`src/rtl/ex_mul_unit.sv`:
```
// EX-stage iterative shift-add multiplier: one partial product per cycle, low WIDTH bits kept.
// Optional macro MUL_EARLY_TERM_EN stops iterating once the remaining multiplier bits are all zero.
module ex_mul_unit #(
    parameter int WIDTH = 32
) (
    input  logic             Clk,
    input  logic             Rst,
    input  logic             start,
    input  logic             flush,
    input  logic [WIDTH-1:0] A,
    input  logic [WIDTH-1:0] B,
    output logic [WIDTH-1:0] result,
    output logic             done,
    output logic             busy,
    output logic             stall
);
    localparam int CW = $clog2(WIDTH) + 1;

    typedef enum logic [1:0] {S_IDLE, S_RUN, S_DONE} state_t;

    state_t           state_q, state_d;
    logic [WIDTH-1:0] mcand_q, mcand_d;
    logic [WIDTH-1:0] mplier_q, mplier_d;
    logic [WIDTH-1:0] acc_q, acc_d;
    logic [WIDTH-1:0] result_q, result_d;
    logic [CW-1:0]    count_q, count_d;
    logic             busy_q, busy_d;
    logic [WIDTH-1:0] acc_step;
    logic             last_iter;

    always_comb begin
        acc_step = mplier_q[0] ? acc_q + mcand_q : acc_q;
`ifdef MUL_EARLY_TERM_EN
        // Finish on the iteration that consumes the highest remaining set bit.
        last_iter = (count_q == CW'(WIDTH - 1)) || (mplier_q[WIDTH-1:1] == '0);
`else
        last_iter = (count_q == CW'(WIDTH - 1));
`endif
    end

    always_comb begin
        state_d  = state_q;
        mcand_d  = mcand_q;
        mplier_d = mplier_q;
        acc_d    = acc_q;
        count_d  = count_q;
        result_d = result_q;
        case (state_q)
            S_IDLE: begin
                if (start && !flush) begin
                    mcand_d  = A;
                    mplier_d = B;
                    acc_d    = '0;
                    count_d  = '0;
                    state_d  = S_RUN;
                end
            end
            S_RUN: begin
                if (flush) begin
                    state_d = S_IDLE;
`ifdef MUL_EARLY_TERM_EN
                end else if (mplier_q == '0) begin
                    result_d = acc_q;
                    state_d  = S_DONE;
`endif
                end else begin
                    acc_d    = acc_step;
                    mcand_d  = mcand_q << 1;
                    mplier_d = mplier_q >> 1;
                    count_d  = count_q + CW'(1);
                    if (last_iter) begin
                        result_d = acc_step;
                        state_d  = S_DONE;
                    end
                end
            end
            S_DONE:  state_d = S_IDLE;
            default: state_d = S_IDLE;
        endcase
    end

    assign busy_d = (state_d != S_IDLE);

    always_ff @(posedge Clk) begin
        if (Rst) begin
            state_q  <= S_IDLE;
            mcand_q  <= '0;
            mplier_q <= '0;
            acc_q    <= '0;
            count_q  <= '0;
            result_q <= '0;
            busy_q   <= 1'b0;
        end else begin
            state_q  <= state_d;
            mcand_q  <= mcand_d;
            mplier_q <= mplier_d;
            acc_q    <= acc_d;
            count_q  <= count_d;
            result_q <= result_d;
            busy_q   <= busy_d;
        end
    end

    // A squash arriving in DONE suppresses the pulse so EX does not retire the result.
    assign done   = (state_q == S_DONE) && !flush;
    assign busy   = busy_q;
    assign stall  = ((state_q == S_IDLE) && start && !flush) || (state_q == S_RUN);
    assign result = result_q;

endmodule

```
`config.mk`:
```
export PLATFORM = ihp-sg13g2
export DESIGN_NAME = ex_mul_unit
export DESIGN_NICKNAME = d
export VERILOG_FILES = /design/src/rtl/ex_mul_unit.sv
export SDC_FILE = /design/constraint.sdc
export NUM_CORES = 1
export LEC_CHECK = 0
export BUFFER_PORTS_ARGS = -buffer_cell sg13g2_buf_2
export CAP_MARGIN = 25
export CORE_MARGIN = 20
export CORE_UTILIZATION = 40
export DETAILED_ROUTE_END_ITERATION = 12
export SETUP_SLACK_MARGIN = 0.3
export SYNTH_ARGS = -nofsm -noshare
export SYNTH_HDL_FRONTEND = slang
export SYNTH_SLANG_ARGS = --single-unit
```
`constraint.sdc`:
```
create_clock -name Clk -period 3.8 [get_ports Clk]
set_clock_uncertainty 0.1 [all_clocks]
set_input_delay 0.38 -clock Clk [delete_from_list [all_inputs] [get_ports Clk]]
set_output_delay 0.38 -clock Clk [all_outputs]
set_load 0.005 [all_outputs]
```
Word-level counts from Yosys, hierarchy flattened:

Cells that the tools add are included.

* register bits after elaboration: 137
* output and inout bits: 35

* $add $sub $neg: 2
* eq/ne operators: 5
* multiplexer cells: 17
* bitwise operators: 1
* reduce and logical (&&, ||, !) cells: 11

Operators by type and width (count)
* $mux 32: 7
* $pmux 32 s2: 3
* $add 32x32->32: 1
* $mux 6: 2
* $pmux 6 s2: 1
* $add 6x1->6 const B: 1
* $eq 6x5->1 const B: 1
* $mux 2: 3
* $reduce_and 3->1: 2
* $logic_and 1x1->1: 4
* $ne 2x2->1 const B: 2
* $pmux 2 s2: 1
* $reduce_bool 2->1: 2
* $eq 2x1->1 const B: 1
* $eq 2x2->1 const B: 1
* $logic_not 2->1: 1
* $logic_not 1->1: 1
* $logic_or 1x1->1: 1
* $not 1->1: 1

Longest topological paths before layout:

Gate-level depths: netlist of run 1.

* depth after elaboration: 5
* mapped depth: 15
* mapped depth without buffers: 11

Least setup slack after synthesis of run 1:

OpenSTA, ideal clock, no wires.

* path kind: register -> register
* from: register mcand_q[1]
* to: register acc_q[31]
* library setup time: 0.122 ns
* arrival time: 1.891 ns
* data required time: 3.578 ns
* setup slack: 1.687 ns
* stages on the path, launching flop included: 15
* clock period less this slack: 2.113 ns
* cells stage by stage: dfrbpq_1 -> buf_16 -> a22oi_1 -> nor2_2 -> a221oi_1 -> buf_4 -> a21o_2 -> a21o_2 -> nand4_1 -> buf_4 -> and4_2 -> nor4_2 -> mux2_2 -> a21o_2 -> mux2_1

* longest elaborated chain between the ends: 4

Ends and longest elaborated chain
* start: declaration: RTL line 22 `logic [WIDTH-1:0] mcand_q, mcand_d;`
* start signal: assignment: RTL line 95 `mcand_q <= mcand_d;`
* $add 32x32->32: RTL line 32 `acc_step = mplier_q[0] ? acc_q + mcand_q : acc_q;`
* $mux 32: RTL line 32
* $mux 32: RTL line 59 `if (flush) begin`
* $pmux 32 s2: RTL line 48 `case (state_q)`
* end signal: assignment: RTL line 89 `acc_q <= '0;`
* end signal: assignment: RTL line 97 `acc_q <= acc_d;`
* end: declaration: RTL line 24 `logic [WIDTH-1:0] acc_q, acc_d;`

Every way passes these cells. The select of a mux whose other input is x is not followed.
A chain may end at the register's enable or synchronous reset.

Worst setup path after layout of run 1:

Ends and elaborated chain as after synthesis.

==> impl_summary.log, run 1 <==
[metrics] status: finished, violations left
[metrics] violations in the final reports: fanout limit
[metrics] cell family with the largest share of critical-path delay: compound AO/OA/AOI/OAI gates
[metrics] worst hold start: A[0]
[metrics] pins over their fanout limit: 1
[metrics] combined buffer and inverter count along the critical path: 2
[metrics] drt first pass iters: 4
[metrics] maximum buffer depth of the clock tree: 3
[metrics] number of max-cap violations: 0
[metrics] worst setup path startpoint: mcand_q[1]$_SDFFE_PP0P_
[metrics] area growth from synthesis to final layout: 19.0%
[metrics] average footprint of a synthesized cell: 14.7 µm²
[metrics] internal reg-to-reg setup slack: 1.33 ns
[metrics] Die Width: 242 µm
[metrics] TritonCTS clock tree: built
[metrics] Post-Route Setup TNS: 0 ns
[metrics] share of the clock period used by the worst path: 65.0%
[metrics] Rel. slew slack: 67.4%
[metrics] critical path's most frequent cell: a21o_2
[metrics] top achievable clock speed: 405 MHz
[metrics] die height: 242 µm
[metrics] most used flip-flop cell after synthesis: dfrbpq_1
[metrics] Post-Synthesis Cell Area: 16300 µm²
[metrics] DRC: 0
[metrics] final critical-path required period: 2.47 ns
[metrics] post-route worst hold slack: 0.103 ns
[metrics] critical path, cell by cell: a22oi_1 -> nor2_2 -> a221oi_1 -> buf_1 -> a21o_2 -> a21o_2 -> nand4_1 -> buf_1 -> and4_1 -> nor4_2 -> mux2_2 -> a21o_2 -> mux2_1
[metrics] placeable core area: 39600 µm²
[metrics] port buffer count: 102
[metrics] R2R Path Start: mcand_q[1]$_SDFFE_PP0P_
[metrics] detail-routed via count per cell: 5.78
[metrics] crit path kind: flip-flop to flip-flop
[metrics] pin count of the biggest net entering global routing: 17
[metrics] CTS Root Cell: buf_8
[metrics] source-to-sink clock delay at the later pin of the worst-skew pair: 0.38 ns
[metrics] CP max FO: 8
[metrics] number of failing hold endpoints at the final stage: 0
[metrics] Reg2Reg Depth: 13
[metrics] endpoint type of the worst setup path: flip-flop
[metrics] sum of routed wire length over all layers: 33.6 mm
[metrics] least setup slack across all paths after layout: 1.33 ns
[metrics] number of global-route vias before repair: 8120
[metrics] Max stage delay on crit path: 0.23 ns
[metrics] detailed-route via count: 8059
[metrics] Post-CTS Repair Setup Buffers: 0
[metrics] number of stages on the worst setup path: 13
[metrics] Final Setup Violations: 0
[metrics] share of synthesized area occupied by flip-flops and latches: 41.2%
[metrics] static leakage: 1350 nW
[metrics] Worst Path Required: 3.94 ns
[metrics] actual slew at the worst max-slew pin: 0.818 ns
[metrics] capture instance of the worst register-to-register path: acc_q[31]$_SDFFE_PP0P_
[metrics] type of element launching the critical path: flip-flop
[metrics] H-tree depth reported by CTS: 5
[metrics] proportion of power drawn by flip-flops and latches: 49.8%
[metrics] WL per Instance: 24.1 µm
[metrics] total number of yosys warnings: 1
[metrics] Max Slew Vio Count: 0
[metrics] tap cell instance count: 0
[metrics] count of fill cells added during filler insertion: 2381
[metrics] Diodes inserted: 0
[metrics] peak ir drop on the vdd network: 0.00536 V
[metrics] slowest stage cell on the critical path: dfrbpq_1
[metrics] Gates resized, CTS repair: 0
[metrics] switching share of power: 17.9%
[metrics] Post-Synthesis Cells: 1112
[metrics] effective utilization at floorplan: 41.1%
[metrics] detailed router's first-iteration violation count: 373
[metrics] I/O pin count: 103
[metrics] part of the power in combinational logic: 7.1%
[metrics] arrival time of data at the critical path endpoint: 2.61 ns
[metrics] Clock Power Share: 43.1%
[metrics] global-route wire length before repair: 52.4 mm
[metrics] number of distinct library cells after synthesis: 41
[metrics] fraction of layout instances using a drive strength above 1: 12.8%
[metrics] standard-cell rows: 52
[metrics] GRT Resource Usage Total: 7.60%
[metrics] Antenna Nets Post-Route: 0
[metrics] min-delay worst type: input port to flip-flop
[metrics] setup repair after global routing missed its margin: no
[metrics] switching power summed over all nets: 0.745 mW
[metrics] floorplan die area: 58500 µm²
[metrics] number of buffers created by CTS: 49
[metrics] number of synthesized register bits: 137
[metrics] post-placement setup slack: 1.37 ns
[metrics] routability congestion estimate: 0.527
[metrics] register clock-pin slew on the reported worst setup and hold paths: 0.02 ns
[metrics] Cell Pwr Density: 214 nW/µm²
[metrics] NumNets Final: 1456
[metrics] Post-CTS Hold Buffers: 0
[metrics] antenna violations before repair: 0
[metrics] internal power contribution: 3.41 mW
[metrics] Sinks on Clock Net: 137
[metrics] sum of net half-perimeters after detailed placement: 26.3 mm
[metrics] worst setup path endpoint: acc_q[31]$_SDFFE_PP0P_
[metrics] Overflow after GRT: 0
## stage by stage
step	utilization [%]	power (mW)	std cells	instance area, µm²
detailed placement	45.1	2.37	1337	17900
global route	49.0	4.29	1395	19400
CTS	49.0	4.17	1395	19400
finish	49.0	4.15	1395	19400
floorplan	-	2.30	1248	17300
global placement	45.1	2.37	1337	17900
## per-layer routing
metal   global-route usage, %  up-vias  routed length [µm]
Metal1                      -     4301                   -
Metal2                   18.5     3610               17600
Metal3                   12.5      148               15100
Metal4                      0        0                 907
Metal5                      0        -                   0
## cells in the mapped netlist (10+ instances only)
library cell	number	share of area, %
a21o_1	17	1.3
a21oi_1	50	2.8
a221oi_1	22	2.0
a22oi_1	27	1.8
and2_1	19	1.1
buf_1	67	3.0
buf_2	17	0.95
buf_4	19	1.7
dfrbpq_1	137	41
inv_1	27	0.90
mux2_1	60	6.7
nand2_1	77	3.4
nand2b_1	10	0.56
nand3_1	17	0.95
nor2_1	235	10
nor3_1	99	5.5
o21ai_1	70	3.9
or2_1	11	0.61
xnor2_1	39	3.5
xor2_1	18	1.6
## how the worst min path moves through the flow
stage	slack, ns	cells after the start	to
after floorplan	0.17	2	result[29]$_SDFFE_PP0P_
after global placement	0.19	2	result[29]$_SDFFE_PP0P_
after detailed placement	0.18	2	result[29]$_SDFFE_PP0P_
after CTS	0.09	3	mcand_q[0]$_SDFFE_PP0P_
after global routing	0.06	3	mcand_q[0]$_SDFFE_PP0P_
final	0.10	3	mcand_q[0]$_SDFFE_PP0P_
## final cells by class
| class | instances | area (µm²) | area share (%) |
|---|---|---|---|
| Sequential cell | 137 | 6710 | 34.6 |
| Timing Repair Buffer | 197 | 1610 | 8.32 |
| Multi-Input combinational cell | 837 | 8370 | 43.1 |
| Clock inverter | 9 | 49.0 | 0.252 |
| Clock buffer | 49 | 1500 | 7.75 |
| Tie cell | 137 | 994 | 5.12 |
| Inverter | 29 | 161 | 0.832 |
## placed cells by master, fill, tap and decap left out, types with 8 or more instances in the layout
cell type,n
nand3_1,17
xnor2_1,39
buf_1,95
tiehi,137
and3_1,8
a21oi_1,50
and2_1,19
a22oi_1,27
nor3_1,99
buf_16,16
dfrbpq_1,137
mux2_1,60
nor2_1,235
o21ai_1,70
nand4_1,8
inv_1,36
buf_8,33
nand2b_1,10
a21o_1,17
a221oi_1,22
xor2_1,18
nand2_1,77
or2_1,11
buf_2,102
## cells by family after synthesis
kind of cell	count (synthesis)	synth area share (%)
AOI/OAI and AO/OA	193	12.4
xor gates and xnor gates	57	5.07
buffers and inverters	137	7.47
DFF	137	41.2
muxes	62	6.92
other	1	0.0445
and+or+nand+nor	525	27.0
## worst min-delay path: stages
cell     delay (ns)
buf_2          0.06
a22oi_1        0.07
nor2_1         0.04
## registers in the layout (all words and copies together), names as in the netlist
signal / cells
mcand_q: 32
busy: 1
state_q: 2
result: 32
count_q: 6
acc_q: 32
mplier_q: 32
## power groups by stage
stage	registers, mW	clock network, mW	logic, mW
3_3_place_gp	2.08	0	0.289
3_5_place_dp	2.08	0	0.292
6_report	2.07	1.79	0.295
4_1_cts	2.07	1.81	0.294
5_1_grt	2.07	1.89	0.331
2_1_floorplan	2.06	0	0.241
Power figures use the tool's default switching activity.
==> inputs of run 2 (changes only) <==
==> constraint.sdc (replaced) <==
create_clock -name Clk -period 2.2 [get_ports Clk]
set_clock_uncertainty 0.1 [all_clocks]
set_input_delay 0.22 -clock Clk [delete_from_list [all_inputs] [get_ports Clk]]
set_output_delay 0.22 -clock Clk [all_outputs]
set_load 0.005 [all_outputs]
==> run 2 against run 1 <==
Effect of this change: cell count is 9.3% higher; critical path depth increased by 13; die area is the same; worst setup slack lost 1.5 ns; via count is 8.6% higher; register-to-register slack worse by 1.5 ns; the run ends with fanout limit, setup timing unresolved; sequential share of layout area down 2.5 points.
==> impl_summary.log, run 2 (synthesis results as in run 1) <==
[metrics] area of all placed cells without fillers: 21000 µm² (was 19400 µm²)
[metrics] NumNets Final: 1586 (was 1456)
[metrics] detailed router's first-iteration violation count: 551 (was 373)
[metrics] Rel. slew slack: 85.4% (was 67.4%)
[metrics] H-tree depth reported by CTS: 5 (unchanged)
[metrics] Overflow after GRT: 0 (unchanged)
[metrics] Clock Power Share: 42.9% (was 43.1%)
[metrics] slowest stage cell on the critical path: dfrbpq_2 (was dfrbpq_1)
[metrics] proportion of power drawn by flip-flops and latches: 49.1% (was 49.8%)
[metrics] instance area after placement: 18100 µm² (was 17900 µm²)
[metrics] drt first pass iters: 5 (was 4)
[metrics] crit path kind: flip-flop to flip-flop (unchanged)
[metrics] Diodes inserted: 0 (unchanged)
[metrics] critical path's most frequent cell: buf_1 (was a21o_2)
[metrics] type of element launching the critical path: flip-flop (unchanged)
[metrics] Final Setup Violations: 2 (was 0)
[metrics] min-delay worst type: input port to flip-flop (unchanged)
[metrics] floorplan die area: 58500 µm² (unchanged)
[metrics] maximum buffer depth of the clock tree: 3 (unchanged)
[metrics] fraction of layout instances using a drive strength above 1: 19.1% (was 12.8%)
[metrics] TritonCTS clock tree: built (unchanged)
[metrics] global-route wire length before repair: 55.9 mm (was 52.4 mm)
[metrics] number of stages on the worst setup path: 26 (was 13)
[metrics] setup repair after global routing missed its margin: yes (was no)
[metrics] DRC: 0 (unchanged)
[metrics] part of the power in combinational logic: 8.1% (was 7.1%)
[metrics] internal reg-to-reg setup slack: -0.22 ns (was 1.33 ns)
[metrics] I/O pin count: 103 (unchanged)
[metrics] detailed-route via count: 8753 (was 8059)
[metrics] area growth from synthesis to final layout: 28.9% (was 19.0%)
[metrics] Max stage delay on crit path: 0.20 ns (was 0.23 ns)
[metrics] Max Slew Vio Count: 0 (unchanged)
[metrics] placeable core area: 39600 µm² (unchanged)
[metrics] number of failing hold endpoints at the final stage: 0 (unchanged)
[metrics] status: finished, violations left (unchanged)
[metrics] source-to-sink clock delay at the later pin of the worst-skew pair: 0.37 ns (was 0.38 ns)
[metrics] port buffer count: 102 (unchanged)
[metrics] cell family with the largest share of critical-path delay: buffers and inverters (was compound AO/OA/AOI/OAI gates)
[metrics] worst setup path startpoint: mcand_q[1]$_SDFFE_PP0P_ (unchanged)
[metrics] Reg2Reg Depth: 26 (was 13)
[metrics] leading cell type in the layout, fill and taps excluded: nor2_1 (unchanged)
[metrics] R2R Path Start: mcand_q[1]$_SDFFE_PP0P_ (unchanged)
[metrics] number of buffers created by CTS: 49 (unchanged)
[metrics] actual slew at the worst max-slew pin: 0.365 ns (was 0.818 ns)
[metrics] Post-Route Utilization: 53.0% (was 49.0%)
[metrics] arrival time of data at the critical path endpoint: 2.56 ns (was 2.61 ns)
[metrics] final critical-path required period: 2.42 ns (was 2.47 ns)
[metrics] Sinks on Clock Net: 137 (unchanged)
[metrics] standard-cell rows: 52 (unchanged)
[metrics] Die Width: 242 µm (unchanged)
[metrics] detailed-routing wirelength on Metal2: 19.6 mm (was 17.6 mm)
[metrics] worst setup path endpoint: result[2]$_SDFFE_PP0P_ (was acc_q[31]$_SDFFE_PP0P_)
[metrics] static leakage: 1280 nW (was 1350 nW)
[metrics] least setup slack across all paths after layout: -0.217 ns (was 1.33 ns)
[metrics] commonest non-fill, non-tap cells in the layout: nor2_1, buf_1, buf_2 (was nor2_1, dfrbpq_1, tiehi)
[metrics] Non-Filler Instances: 1525 (was 1395)
[metrics] Metal3 wire length: 16.0 mm (was 15.1 mm)
[metrics] sum of net half-perimeters after detailed placement: 27.1 mm (was 26.3 mm)
[metrics] pin count of the biggest net entering global routing: 17 (unchanged)
[metrics] routed length on Metal4: 1.51 mm (was 907 µm)
[metrics] switching share of power: 18.4% (was 17.9%)
[metrics] number of global-route vias before repair: 8590 (was 8120)
[metrics] antenna violations before repair: 0 (unchanged)
[metrics] cell count after placement: 1365 (was 1337)
[metrics] effective utilization at floorplan: 41.1% (unchanged)
[metrics] Antenna Nets Post-Route: 0 (unchanged)
[metrics] peak ir drop on the vdd network: 0.00934 V (was 0.00536 V)
[metrics] CTS Root Cell: buf_8 (unchanged)
[metrics] tap cell instance count: 0 (unchanged)
[metrics] pins over their fanout limit: 1 (unchanged)
[metrics] number of max-cap violations: 0 (unchanged)
[metrics] sum of routed wire length over all layers: 37.2 mm (was 33.6 mm)
[metrics] combined buffer and inverter count along the critical path: 19 (was 2)
[metrics] internal power contribution: 5.92 mW (was 3.41 mW)
[metrics] register clock-pin slew on the reported worst setup and hold paths: 0.03 ns (was 0.02 ns)
[metrics] WL per Instance: 24.4 µm (was 24.1 µm)
[metrics] detail-routed via count per cell: 5.74 (was 5.78)
[metrics] switching power summed over all nets: 1.34 mW (was 0.745 mW)
[metrics] capture instance of the worst register-to-register path: result[2]$_SDFFE_PP0P_ (was acc_q[31]$_SDFFE_PP0P_)
[metrics] Cell Pwr Density: 345 nW/µm² (was 214 nW/µm²)
[metrics] CP max FO: 5 (was 8)
[metrics] die height: 242 µm (unchanged)
[metrics] Worst Path Required: 2.34 ns (was 3.94 ns)
[metrics] routability congestion estimate: 0.525 (was 0.527)
[metrics] GRT Resource Usage Total: 8.19% (was 7.60%)
[metrics] violations in the final reports: fanout limit, setup timing (was fanout limit)
[metrics] endpoint type of the worst setup path: flip-flop (unchanged)
[metrics] share of the clock period used by the worst path: 110% (was 65.0%)
[metrics] top achievable clock speed: 414 MHz (was 405 MHz)
[run 2: cell types whose count changed in the layout (fill, tap and decap cells not counted), sizes merged]
cell         previous run  this run
dlygate4sd3             0        12
buf                   246       364
[run 2: worst min-delay path by stage]
stage                             from  cells past startpoint  slack, ns                        end
3_5_place_dp   result[29]$_SDFFE_PP0P_                      2       0.19    result[29]$_SDFFE_PP0P_
3_3_place_gp   result[29]$_SDFFE_PP0P_                      2       0.19    result[29]$_SDFFE_PP0P_
6_report                         B[25]                      4       0.03  mplier_q[25]$_SDFFE_PP0P_
5_1_grt                          A[15]                      4      0.005   mcand_q[15]$_SDFFE_PP0P_
2_1_floorplan  result[29]$_SDFFE_PP0P_                      2       0.17    result[29]$_SDFFE_PP0P_
4_1_cts                          B[24]                      4      0.006  mplier_q[24]$_SDFFE_PP0P_
[run 2: area by class of cell]
cell class	instances	area (µm²)
clock buffers	49	1500
tie cells	137	994
multi-input cells	837	8600
clock inverters	9	49.0
repair buffers	327	2970
fillers	2293	18600
inverters	29	161
flip-flops and latches	137	6740
[run 2: power groups by stage]
stage                     clock, mW  sequential [mW]  combinational (mW)
after global placement            0             3.58               0.528
final                          3.11             3.56               0.585
after floorplan                   0             3.55               0.415
after CTS                      3.14             3.56               0.566
after global routing           3.27             3.57               0.651
after detailed placement          0             3.59               0.533
[run 2: repair_timing]
item,CTS,global route
setup endpoints to repair,43,52
resized for setup,41,66
hold buffers,12,0
hold endpoints to repair,14,0
pin swaps,63,79
setup buffers,63,27
[run 2: worst reg2reg max path: stages (launching register included)]
cell and delay (ns):
dfrbpq_2 0.20, a22oi_1 0.10, nor2_2 0.07, buf_1 0.07, buf_1 0.06, buf_1 0.06, buf_1 0.06, buf_1 0.06
buf_2 0.07, buf_2 0.08, buf_2 0.08, buf_1 0.06, buf_1 0.06, buf_1 0.06, buf_1 0.07, buf_1 0.07
buf_1 0.06, buf_1 0.07, buf_1 0.07, buf_1 0.07, buf_2 0.08, xor2_1 0.13, nand2_1 0.08, xnor2_1 0.12
buf_2 0.12, nor2_2 0.04, nor3_2 0.09
[run 2: layer usage]
layer / vias to the layer above / share of wire [%] / track usage, %
Metal1: 4565 / - / -
Metal2: 3946 / 53 / 20.6
Metal3: 240 / 43 / 13.0
Metal4: 2 / 4.1 / 0
Metal5: - / 0.083 / 0
[run 2: metrics by stage]
step                      power, mW  TNS, ns  worst slack, ns  hold WS (ns)
after floorplan                3.97        0            0.149         0.174
after global placement         4.11        0          0.00609         0.190
after detailed placement       4.12  -0.0826          -0.0261         0.193
after CTS                      7.27        0           0.0984       0.00614
after global routing           7.49    -1.37           -0.361       0.00469
final                          7.26   -0.367           -0.217        0.0349
==> inputs of run 3 (changes only) <==
--- a/config.mk
+++ b/config.mk
@@ -10,6 +10,7 @@
 export CORE_MARGIN = 20
 export CORE_UTILIZATION = 40
 export DETAILED_ROUTE_END_ITERATION = 12
+export RECOVER_POWER = 50
 export SETUP_SLACK_MARGIN = 0.3
 export SYNTH_ARGS = -nofsm -noshare
 export SYNTH_HDL_FRONTEND = slang
==> run 3 against run 2 <==
Effect of this change: the flow still finishes with violations (fanout limit, setup timing); via count about the same; die area unchanged; critical path depth unchanged; core utilization decreased by 0.21 points; first-iteration DRC count decreased by 7.1%; register-to-register slack got worse by 0.02 ns; design area decreased by 0.39%; clock power about the same; global-route usage unchanged; cell count unchanged; worst setup slack got worse by 0.020 ns; routed wire length about the same; largest power group unchanged; highest routed layer unchanged.
==> impl_summary.log, run 3 (synthesis results as in run 1) <==
[metrics] share of the clock period used by the worst path: 111% (was 110%)
[metrics] Antenna Nets Post-Route: 0 (unchanged)
[metrics] static leakage: 1280 nW (about the same)
[metrics] die height: 242 µm (unchanged)
[metrics] detailed-route via count: 8751 (was 8753)
[metrics] Post-Route Utilization: 52.8% (was 53.0%)
[metrics] Max stage delay on crit path: 0.21 ns (was 0.20 ns)
[metrics] sum of routed wire length over all layers: 37.2 mm (about the same)
[metrics] setup repair after global routing missed its margin: yes (unchanged)
[metrics] detailed router's first-iteration violation count: 512 (was 551)
[metrics] number of global-route vias before repair: 8590 (unchanged)
[metrics] fraction of layout instances using a drive strength above 1: 16.4% (was 19.1%)
[metrics] area growth from synthesis to final layout: 28.4% (was 28.9%)
[metrics] Post-Route Setup TNS: -0.410 ns (was -0.367 ns)
[metrics] detailed-routing wirelength on Metal2: 19.7 mm (was 19.6 mm)
[metrics] slowest stage cell on the critical path: dfrbpq_2 (unchanged)
[metrics] sum of net half-perimeters after detailed placement: 27.1 mm (unchanged)
[metrics] TritonCTS clock tree: built (unchanged)
[metrics] pins over their fanout limit: 1 (unchanged)
[metrics] peak ir drop on the vdd network: 0.00935 V (was 0.00934 V)
[metrics] min-delay worst type: input port to flip-flop (unchanged)
[metrics] tap cell instance count: 0 (unchanged)
[metrics] Overflow after GRT: 0 (unchanged)
[metrics] arrival time of data at the critical path endpoint: 2.58 ns (was 2.56 ns)
[metrics] Max Slew Vio Count: 0 (unchanged)
[metrics] crit path kind: flip-flop to flip-flop (unchanged)
[metrics] detail-routed via count per cell: 5.74 (about the same)
[metrics] pin count of the biggest net entering global routing: 17 (unchanged)
[metrics] final critical-path required period: 2.44 ns (was 2.42 ns)
[metrics] actual slew at the worst max-slew pin: 0.360 ns (was 0.365 ns)
[metrics] Rel. slew slack: 85.7% (was 85.4%)
[metrics] NumNets Final: 1586 (unchanged)
[metrics] H-tree depth reported by CTS: 5 (unchanged)
[metrics] port buffer count: 102 (unchanged)
[metrics] Die Width: 242 µm (unchanged)
[metrics] source-to-sink clock delay at the later pin of the worst-skew pair: 0.37 ns (about the same)
[metrics] least setup slack across all paths after layout: -0.237 ns (was -0.217 ns)
[metrics] routability congestion estimate: 0.525 (unchanged)
[metrics] Final Setup Violations: 2 (unchanged)
[metrics] critical path's most frequent cell: buf_1 (unchanged)
[metrics] leading cell type in the layout, fill and taps excluded: nor2_1 (unchanged)
[metrics] I/O pin count: 103 (unchanged)
[metrics] commonest non-fill, non-tap cells in the layout: nor2_1, buf_1, tiehi (was nor2_1, buf_1, buf_2)
[metrics] violations in the final reports: fanout limit, setup timing (unchanged)
[metrics] Worst Path Required: 2.34 ns (about the same)
[metrics] Cell Pwr Density: 346 nW/µm² (was 345 nW/µm²)
[metrics] type of element launching the critical path: flip-flop (unchanged)
[metrics] number of failing hold endpoints at the final stage: 0 (unchanged)
[metrics] number of buffers created by CTS: 49 (unchanged)
[metrics] Diodes inserted: 0 (unchanged)
[metrics] maximum buffer depth of the clock tree: 3 (unchanged)
[metrics] Metal3 wire length: 15.9 mm (was 16.0 mm)
[metrics] number of max-cap violations: 0 (unchanged)
[metrics] floorplan die area: 58500 µm² (unchanged)
[metrics] status: finished, violations left (unchanged)
[metrics] post-route worst hold slack: 0.0357 ns (was 0.0349 ns)
[metrics] endpoint type of the worst setup path: flip-flop (unchanged)
[metrics] register clock-pin slew on the reported worst setup and hold paths: 0.03 ns (about the same)
[metrics] routed length on Metal4: 1.51 mm (about the same)
[metrics] global-route wire length before repair: 55.9 mm (unchanged)
[metrics] CTS Root Cell: buf_8 (unchanged)
[metrics] effective utilization at floorplan: 41.1% (unchanged)
[metrics] antenna violations before repair: 0 (unchanged)
[metrics] placeable core area: 39600 µm² (unchanged)
[metrics] Sinks on Clock Net: 137 (unchanged)
[metrics] top achievable clock speed: 410 MHz (was 414 MHz)
[metrics] drt first pass iters: 5 (unchanged)
[metrics] WL per Instance: 24.4 µm (about the same)
[metrics] CP max FO: 5 (unchanged)
[metrics] DRC: 0 (unchanged)
[metrics] standard-cell rows: 52 (unchanged)
[metrics] GRT Resource Usage Total: 8.19% (unchanged)
-- run 3: worst max-delay path: cells and delay by family, from the launching register on --
family	cells	cell delay, ns
AOI/OAI and AO/OA	1	0.10
and+or+nand+nor	4	0.28
DFF	1	0.21
xor gates and xnor gates	2	0.26
buffers and inverters	19	1.35
-- run 3: layout make-up --
cell class / count / area [µm²]
Timing Repair Buffer: 327 / 2890
Sequential cell: 137 / 6740
Multi-Input combinational cell: 837 / 8600
Inverter: 29 / 161
Clock inverter: 9 / 49.0
Tie cell: 137 / 994
Fill cell: 2314 / 18700
Clock buffer: 49 / 1500
-- run 3: where the power goes --
part | internal [mW] | switching [mW] | total (mW)
registers | 3.50 | 0.0583 | 3.56
logic | 0.249 | 0.333 | 0.582
clock network | 2.17 | 0.942 | 3.11
total | 5.92 | 1.33 | 7.25
-- run 3: timing repair --
| item | in CTS | in global routing |
|---|---|---|
| setup buffers | 63 | 27 |
| resized for setup | 41 | 66 |
| hold endpoints to repair | 14 | 0 |
| hold buffers | 12 | 0 |
| endpoints found under the setup margin | 43 | 52 |
| gates cloned | 0 | 0 |
| pin swaps | 63 | 79 |
-- run 3: stage by stage --
| stage | instances | worst slack, ns | cell area [µm²] | total power, mW |
|---|---|---|---|---|
| 2_1_floorplan | 1248 | 0.149 | 17300 | 3.97 |
| 3_3_place_gp | 1365 | 0.00609 | 18100 | 4.11 |
| 3_5_place_dp | 1365 | -0.0261 | 18100 | 4.12 |
| 4_1_cts | 1498 | 0.0984 | 20500 | 7.27 |
| 5_1_grt | 1525 | -0.361 | 20900 | 7.49 |
| 6_report | 1525 | -0.237 | 20900 | 7.25 |
-- run 3: path summary, 6_finish.rpt --
kind / start / slack [ns] / to / depth (start not counted)
worst max-delay path: mcand_q[1]$_SDFFE_PP0P_ / -0.24 / result[2]$_SDFFE_PP0P_ / 26
worst min register to register: result[15]$_SDFFE_PP0P_ / 0.21 / result[15]$_SDFFE_PP0P_ / 2
worst min-delay path: B[25] / 0.04 / mplier_q[25]$_SDFFE_PP0P_ / 4
worst max register to register: mcand_q[1]$_SDFFE_PP0P_ / -0.24 / result[2]$_SDFFE_PP0P_ / 26
-- run 3: per-layer routing --
layer	vias up	GRT usage (%)	part of all wire, %
Metal4	4	0	4.1
Metal2	3942	20.6	53
Metal1	4565	-	-
Metal3	240	13.0	43
Metal5	-	0	0.11
